==> config.mk <==
export PLATFORM = asap7
export DESIGN_NAME = mul_share_arb
export DESIGN_NICKNAME = d
export VERILOG_FILES = /design/src/rtl/mul_share_arb.sv
export SDC_FILE = /design/constraint.sdc
export NUM_CORES = 1
export LEC_CHECK = 0
export ABC_AREA = 0
export BUFFER_PORTS_ARGS = -buffer_cell BUFx3_ASAP7_75t_R
export CAP_MARGIN = 15
export CORE_ASPECT_RATIO = 0.75
export CORE_MARGIN = 1.2
export CORE_UTILIZATION = 50
export CORNER = BC
export DETAILED_ROUTE_END_ITERATION = 8
export PLACE_DENSITY = 0.67
export SLEW_MARGIN = 20
export SYNTH_ARGS = -nofsm -noshare
export SYNTH_HDL_FRONTEND = slang
export SYNTH_SLANG_ARGS = --single-unit
==> constraint.sdc <==
# times in ps, capacitances in fF
create_clock -name clk -period 1750 [get_ports clk]
set_clock_uncertainty 15 [all_clocks]
set_input_delay 350 -clock clk [delete_from_list [all_inputs] [get_ports clk]]
set_output_delay 350 -clock clk [all_outputs]
set_load 10 [all_outputs]
==> src/rtl/mul_share_arb.sv <==
// mul_share_arb: two-requester valid/ready front end for a single shared
// W x W unsigned multiplier. One operation is in flight at a time:
// IDLE arbitrates and latches operands, MUL forms the full 2W-bit product,
// HOLD presents it to the issuing requester until it is consumed.
//
// Optional feature macro: MUL_ARB_ROUND_ROBIN_EN
//   defined   -> ties in IDLE alternate using a 1-bit last_grant register
//   undefined -> fixed priority, requester 0 wins every tie
module mul_share_arb #(
    parameter int W = 16
) (
    input  logic             clk,
    input  logic             rst,
    input  logic             req0_valid,
    output logic             req0_ready,
    input  logic [W-1:0]     req0_a,
    input  logic [W-1:0]     req0_b,
    input  logic             req1_valid,
    output logic             req1_ready,
    input  logic [W-1:0]     req1_a,
    input  logic [W-1:0]     req1_b,
    output logic             rsp0_valid,
    input  logic             rsp0_ready,
    output logic             rsp1_valid,
    input  logic             rsp1_ready,
    output logic [2*W-1:0]   rsp_data,
    output logic             busy
);

    typedef enum logic [1:0] {
        IDLE = 2'd0,
        MUL  = 2'd1,
        HOLD = 2'd2
    } state_t;

    state_t             state_r;
    state_t             state_s;
    logic [W-1:0]       a_r;
    logic [W-1:0]       b_r;
    logic               id_r;
    logic [2*W-1:0]     rsp_data_r;
    logic               rsp0_valid_r;
    logic               rsp1_valid_r;
    logic               busy_r;
    logic               grant0_s;
    logic               grant1_s;
    logic               accept_s;
    logic               rsp_take_s;
    logic [2*W-1:0]     prod_s;

`ifdef MUL_ARB_ROUND_ROBIN_EN
    logic               last_grant_r;

    // Arbitration: alternate on ties, a lone requester always wins.
    always_comb begin
        grant0_s = 1'b0;
        grant1_s = 1'b0;
        if (state_r == IDLE) begin
            if (req0_valid && req1_valid) begin
                if (last_grant_r) begin
                    grant0_s = 1'b1;
                end else begin
                    grant1_s = 1'b1;
                end
            end else if (req0_valid) begin
                grant0_s = 1'b1;
            end else if (req1_valid) begin
                grant1_s = 1'b1;
            end else begin
                grant0_s = 1'b0;
                grant1_s = 1'b0;
            end
        end else begin
            grant0_s = 1'b0;
            grant1_s = 1'b0;
        end
    end

    // Remember who was served last; reset value makes requester 0 win the first tie.
    always_ff @(posedge clk) begin
        if (rst) begin
            last_grant_r <= 1'b1;
        end else if (accept_s) begin
            last_grant_r <= grant1_s;
        end else begin
            last_grant_r <= last_grant_r;
        end
    end
`else
    // Arbitration: fixed priority, requester 0 wins whenever it is valid.
    always_comb begin
        grant0_s = 1'b0;
        grant1_s = 1'b0;
        if (state_r == IDLE) begin
            if (req0_valid) begin
                grant0_s = 1'b1;
            end else if (req1_valid) begin
                grant1_s = 1'b1;
            end else begin
                grant0_s = 1'b0;
                grant1_s = 1'b0;
            end
        end else begin
            grant0_s = 1'b0;
            grant1_s = 1'b0;
        end
    end
`endif

    // Readies are the grants themselves; a grant only exists while a valid is high.
    assign req0_ready = grant0_s;
    assign req1_ready = grant1_s;
    assign accept_s   = grant0_s | grant1_s;

    // Only the latched requester's response ready can release HOLD.
    assign rsp_take_s = id_r ? rsp1_ready : rsp0_ready;

    // Full-width product; operands widened first so nothing is truncated.
    assign prod_s = {{W{1'b0}}, a_r} * {{W{1'b0}}, b_r};

    // Next-state logic for the IDLE -> MUL -> HOLD sequence.
    always_comb begin
        state_s = state_r;
        case (state_r)
            IDLE: begin
                if (accept_s) begin
                    state_s = MUL;
                end else begin
                    state_s = IDLE;
                end
            end
            MUL: begin
                state_s = HOLD;
            end
            HOLD: begin
                if (rsp_take_s) begin
                    state_s = IDLE;
                end else begin
                    state_s = HOLD;
                end
            end
            default: begin
                state_s = IDLE;
            end
        endcase
    end

    // State, operand capture, product register and registered status outputs.
    always_ff @(posedge clk) begin
        if (rst) begin
            state_r      <= IDLE;
            a_r          <= '0;
            b_r          <= '0;
            id_r         <= 1'b0;
            rsp_data_r   <= '0;
            rsp0_valid_r <= 1'b0;
            rsp1_valid_r <= 1'b0;
            busy_r       <= 1'b0;
        end else begin
            state_r <= state_s;
            if (accept_s) begin
                a_r  <= grant1_s ? req1_a : req0_a;
                b_r  <= grant1_s ? req1_b : req0_b;
                id_r <= grant1_s;
            end else begin
                a_r  <= a_r;
                b_r  <= b_r;
                id_r <= id_r;
            end
            if (state_r == MUL) begin
                rsp_data_r <= prod_s;
            end else begin
                rsp_data_r <= rsp_data_r;
            end
            // id_r is stable from accept through HOLD, so it steers the valids.
            rsp0_valid_r <= (state_s == HOLD) && (id_r == 1'b0);
            rsp1_valid_r <= (state_s == HOLD) && (id_r == 1'b1);
            busy_r       <= (state_s != IDLE);
        end
    end

    assign rsp0_valid = rsp0_valid_r;
    assign rsp1_valid = rsp1_valid_r;
    assign rsp_data   = rsp_data_r;
    assign busy       = busy_r;

endmodule
## Word-level counts from Yosys, hierarchy flattened

Index checks and enable logic that the tools add are counted.
W data, S select, Z words.

- Bits in registers: 70
- Bits of input ports: 70
- Output and inout port bits: 37
- Word-level logic and storage cells: 29

- Multiply operators: 1
- Eq/ne operators: 3
- Mux-type cells: 11
- Bitwise operators: 2
- Reductions and logical operators: 4

Operator list:

| cell | count |
|---|---|
| $mul A16 B16 Y32 | 1 |
| $mux W16 | 2 |
| $mux W1 | 7 |
| $pmux W2 S3 | 1 |
| $eq A2 B2 Y1 const B | 2 |
| $eq A2 B1 Y1 const B | 1 |
| $logic_and A1 B1 Y1 | 2 |
| $logic_not A2 Y1 | 1 |
| $mux W2 | 1 |
| $reduce_bool A2 Y1 | 1 |
| $not A1 Y1 | 1 |
| $or A1 B1 Y1 | 1 |

## Logic depth before layout (Yosys ltp)

Gate-level depths: netlist (run 1).

- Depth after elaboration: 8
- Depth in mapped cells: 24

## Worst setup path after synthesis (run 1)

Ideal clock, no wire load.

- Path kind: in2out
- Start point: input req1_valid
- End point: output req1_ready
- Arrival time: 459.1 ps
- Slack: 925.9 ps
- Stages: 5
- Path buffers: 2
- Cell sequence: AND3x1 > BUFx2 > NAND2x1 > BUFx2 > INVx1

- Cells in the longest elaborated chain, start to end: 3

RTL lines:

| what | line | source |
|---|---|---|
| from (decl) | 18 | `input logic req1_valid,` |
| $mux W1 | 97 | `end else if (req1_valid) begin` |
| $mux W1 | 95 | `if (req0_valid) begin` |
| $mux W1 | 94 | `if (state_r == IDLE) begin` |
| to (decl) | 19 | `output logic req1_ready,` |

No other way between the ends.

## Worst setup path in the final report (run 1)

- Start point: input req0_valid
- End point: output req1_ready

- Cells in the longest elaborated chain, start to end: 2

RTL lines:

| what | line | source |
|---|---|---|
| from (decl) | 14 | `input logic req0_valid,` |
| $mux W1 | 95 |  |
| $mux W1 | 94 |  |

No other way between the ends.

==> results of run 1 <==
worst max-delay path, stage by stage:
cell and delay, ps:
BUFx3 13, INVx1 59, NAND2x1 118, INVx1 15, BUFx3 26
kinds of logic (layout without fill, tap and decap cells):
group                    Yosys count  after routing  synth area share
AO/OA/AOI/OAI                    194            194             0.130
AND/OR/NAND/NOR                  440            440             0.234
adder cells (fa/ha/maj)          220            220             0.257
flip-flops                        70             70             0.123
buffers and inverters            482            512             0.144
XOR/XNOR                         116            116             0.113
layer usage:
| metal | vias to the layer above | global-route usage | wire [µm] |
|---|---|---|---|
| M1 | 4184 | - | - |
| M7 | - | 0 | 0 |
| M5 | 0 | 0.0130 | 58 |
| M4 | 53 | 0.0331 | 483 |
| M2 | 6348 | 0.266 | 1400 |
| M6 | 0 | 0 | 0 |
| M3 | 747 | 0.170 | 1430 |
report_power, final:
part,switching (mW),internal (mW),total [mW]
Combinational,0.0976,0.0808,0.179
Clock,0.0219,0.0358,0.0577
Sequential,0.0263,0.0699,0.0962
sequential cells by signal (all words and copies together) (netlist names):
signal,count
id_r,1
busy,1
rsp1_valid,1
rsp0_valid,1
state_r,2
b_r,16
rsp_data,32
a_r,16
metrics by stage:
stage,cell area (µm²),hold slack [ps],util,cells,worst slack (ps)
CTS,174,28.0,0.539,1666,794
global route,174,29.9,0.539,1666,781
finish,174,27.4,0.539,1666,791
detailed placement,172,27.8,0.532,1651,795
global placement,172,27.3,0.532,1651,794
floorplan,166,25.7,-,1522,926
how the worst max path moves through the flow:
stage               startpoint    endpoint
floorplan           req1_valid  req1_ready
global placement    req0_valid  req1_ready
detailed placement  req0_valid  req1_ready
CTS                 req0_valid  req1_ready
global route        req0_valid  req1_ready
finish              req0_valid  req1_ready
cell usage after synthesis (all sizes together):
cell type | instances | area, µm²
INV | 390 | 17.1
NOR2 | 267 | 23.4
FA | 189 | 38.6
BUF | 92 | 6.84
DFFHQN | 70 | 20.4
XNOR2 | 68 | 11.0
AO21 | 65 | 5.69
XOR2 | 48 | 7.70
OA211 | 47 | 5.48
AND3 | 42 | 3.67
OR3 | 37 | 3.25
AO22 | 33 | 4.33
OR2 | 32 | 2.80
MAJ | 31 | 4.07
AND2 | 28 | 2.45
NAND2 | 20 | 1.75
OA21 | 16 | 1.63
OAI21 | 13 | 1.52
OR4 | 11 | 1.12
AOI21 | 6 | 0.700
OA22 | 5 | 0.729
AO221 | 2 | 0.321
AOI211 | 2 | 0.350
AOI221 | 2 | 0.408
AND4 | 1 | 0.102
AO32 | 1 | 0.117
NAND3 | 1 | 0.160
NOR3 | 1 | 0.160
OA31 | 1 | 0.219
OAI22 | 1 | 0.146
layout make-up:
cell class | instances | area [µm²]
Clock buffer | 15 | 2.36
Inverter | 390 | 17.1
Tap cell | 114 | 3.32
Fill cell | 1806 | 149
Sequential cell | 70 | 20.4
Multi-Input combinational cell | 970 | 122
Timing Repair Buffer | 107 | 9.36
==> reports/results.ini, run 1 <==
[status]
outcome=completed

[cells_and_area]
final_common_cell=INVx1
syn_to_final_growth_pct=4.94
final_cell_mix=INVx1, NOR2x1, FAx1, BUFx3, DFFHQNx1
nets=1807
n_antenna_cell=0
drive_gt1_frac=0.254

[critical_path]
worst_r2r_path_depth=19
r2r-end=rsp_data[26]$_SDFFE_PP0P_
crit_path_max_fanout=33
path_class=input pin to output port
crit_path_end_kind=output port
reg2reg_slack_ps=1068
rr_startpoint=b_r[14]$_SDFFE_PP0P_
cp-start-kind=input pin
cp.arrival_ps=594
crit_required_ps=1385

[sta]
rsz0062_at_grt=false
report.final.hold_viol_count=0
slew_headroom=0.456
fin_crit_sh=0.548
max_slew.worst_pin.slew_ps=174
fmax_mhz=1040
post-route-min-period_ps=959
finalSetupViolCount=0
fin_tns_setup_ps=0
maxSlewViolCount=0

[grt]
overflow=0
grt_max_degree=35
grt_first_pass_wirelength_um=5470
groute.usage.overall=0.0982
grt_pass1_vias=10800

[clock_tree]
cts_root_buffer=BUFx4
clock_sinks=70
ctsHtreeMaxLevel=3
cts_setup_buffers=0
clk_latency_ps=48
holdBufCountCts=0
cts_tree=built
cts_buffers=9
cts_resized=0
clk_pin_slew_worst_paths_ps=18
cts_max_path_buffers=2

[place]
hpwl_um=2740
gp_congestion=0.585
numPortBuffers=106

[yosys]
synth_cells=1522
syn-cell-area_um2=166
yosysWarnings=1
syn_area_per_cell_um2=0.109
synth_nets=1781
ys_ff_latch=70
yosysSeqAreaShare=0.123
ys_types=36

[worst_hold_path]
min-delay-start=rsp_data[31]$_SDFFE_PP0P_
whs_endpoint=rsp_data[31]$_SDFFE_PP0P_
holdCritPathClass=flop to flop
hold_depth=1

[die]
row_count=57
die_w_um=23.5
ioPinCount=107
fp.dieH_um=18.2
start_util=0.514
core_area_um2=323
die_area_um2=427

[drt]
ant_nets=0
vias=11300
drt-wirelength-per-cell_um=2.02
firstDrtPassIters=4
first_iter_violations=343
drt-total-wl_um=3370
routed_via_density=6.80
drc_errors=0

[power_and_ir_drop]
leakage_nw=121
power.density_nw_per_um2=1910
total_power_mw=0.332
irDropWorstVdd_mv=1.02

[run]
max-cap-violations=0

(Power assumes the default switching activity.)
==> inputs of run 2 (changes only) <==
- PLACE_DENSITY: 0.67 -> 0.7
- clock period: 1750 -> 880 ps (I/O delays scaled with it)
==> reports/results.ini, run 2 (same netlist as run 1, synthesis figures left out) <==
[drt]
first_iter_violations=320
firstDrtPassIters=4
ant_nets=0
routed_via_density=6.83
drc_errors=0
drt-total-wl_um=3380
vias=11400
drt-wirelength-per-cell_um=2.02

[grt]
grt_first_pass_wirelength_um=5450
grt_max_degree=35
grt_pass1_vias=10600
overflow=0
groute.usage.overall=0.0986

[cells_and_area]
final_cell_mix=INVx1, NOR2x1, FAx1, BUFx3, DFFHQNx1
drive_gt1_frac=0.255
final_common_cell=INVx1
nets=1808
n_antenna_cell=0
syn_to_final_growth_pct=4.82
largest_register_ffs=32

[clock_tree]
cts_max_path_buffers=2
ctsHtreeMaxLevel=3
cts_resized=0
clock_sinks=70
cts_setup_buffers=0
cts_buffers=9
cts_root_buffer=BUFx4
clk_pin_slew_worst_paths_ps=19
clk_latency_ps=51
cts_tree=built
holdBufCountCts=0

[power_and_ir_drop]
irDropWorstVdd_mv=1.79
power.density_nw_per_um2=3710
leakage_nw=121

[run]
max-cap-violations=0

[status]
outcome=completed

[place]
numPortBuffers=106
gp_congestion=0.590
hpwl_um=2830

[critical_path]
worst_r2r_path_depth=20
crit_path_max_fanout=20
crit_path_end_kind=flop
path_class=flop to flop
cp-start-kind=flop
crit_required_ps=915
cp.arrival_ps=715

[sta]
rsz0062_at_grt=false
max_slew.worst_pin.slew_ps=169
finalSetupViolCount=0
fin_crit_sh=0.774
report.final.hold_viol_count=0
fin_tns_setup_ps=0
hold_ws_ps=28.0
fmax_mhz=1470
maxSlewViolCount=0
slew_headroom=0.470
post-route-min-period_ps=681

[die]
die_w_um=23.5
ioPinCount=107
row_count=57
core_area_um2=323
start_util=0.514
die_area_um2=427
fp.dieH_um=18.2

[worst_hold_path]
hold_depth=2
holdCritPathClass=flop to flop

[run 2: cell types whose count changed in the layout (fill, tap and decap cells not counted), sizes merged]
cell,change
BUF,-1
INV,+3
[run 2: area by class of cell]
class	instances	area (µm²)
Clock buffer	13	1.82
Clock inverter	3	0.248
Fill cell	1755	149
Inverter	390	17.1
Multi-Input combinational cell	970	122
Sequential cell	70	20.4
Tap cell	114	3.32
Timing Repair Buffer	108	9.45
[run 2: worst max-delay path, stage by stage (launching register included)]
cell      delay (ps)
DFFHQNx1          98
NOR2x1            30
FAx1              36
INVx1             15
FAx1              35
INVx1             15
FAx1              37
INVx1             16
FAx1              31
INVx1             15
FAx1              30
INVx1             14
FAx1              81
XNOR2x1           32
OR4x1             25
OA211x2           30
OA31x2            23
OA21x2            21
OA211x2           24
OA211x2           23
AO221x2           25
[run 2: final timing paths]
| kind | start | to | slack, ps |
|---|---|---|---|
| worst max-delay path | b_r[2]$_SDFFE_PP0P_ | rsp_data[29]$_SDFFE_PP0P_ | 199 |
| worst min-delay path | rsp_data[23]$_SDFFE_PP0P_ | rsp_data[23]$_SDFFE_PP0P_ | 28 |
| worst min register to register | rsp_data[23]$_SDFFE_PP0P_ | rsp_data[23]$_SDFFE_PP0P_ | 28 |
| worst max register to register | b_r[2]$_SDFFE_PP0P_ | rsp_data[29]$_SDFFE_PP0P_ | 199 |
[run 2: power breakdown]
| group | total (mW) | internal, mW | switching [mW] |
|---|---|---|---|
| clock network | 0.101 | 0.0544 | 0.0470 |
| logic | 0.355 | 0.161 | 0.195 |
| registers | 0.189 | 0.139 | 0.0504 |
| total | 0.646 | 0.354 | 0.292 |
[run 2: metal layers]
layer / routed length [µm] / GRT usage
M2: 1360 / 0.262
M3: 1420 / 0.167
M4: 534 / 0.0429
M5: 58 / 0.0137
M6: 6 / 0
M7: 0 / 0
[run 2: per-stage QoR]
step,utilization,setup slack (ps),area (µm²),total power [mW],instances
2_1_floorplan,-,255,166,0.511,1522
3_3_place_gp,0.532,199,172,0.546,1652
3_5_place_dp,0.532,192,172,0.550,1652
4_1_cts,0.539,199,174,0.648,1668
5_1_grt,0.539,172,174,0.668,1668
6_report,0.539,199,174,0.646,1668
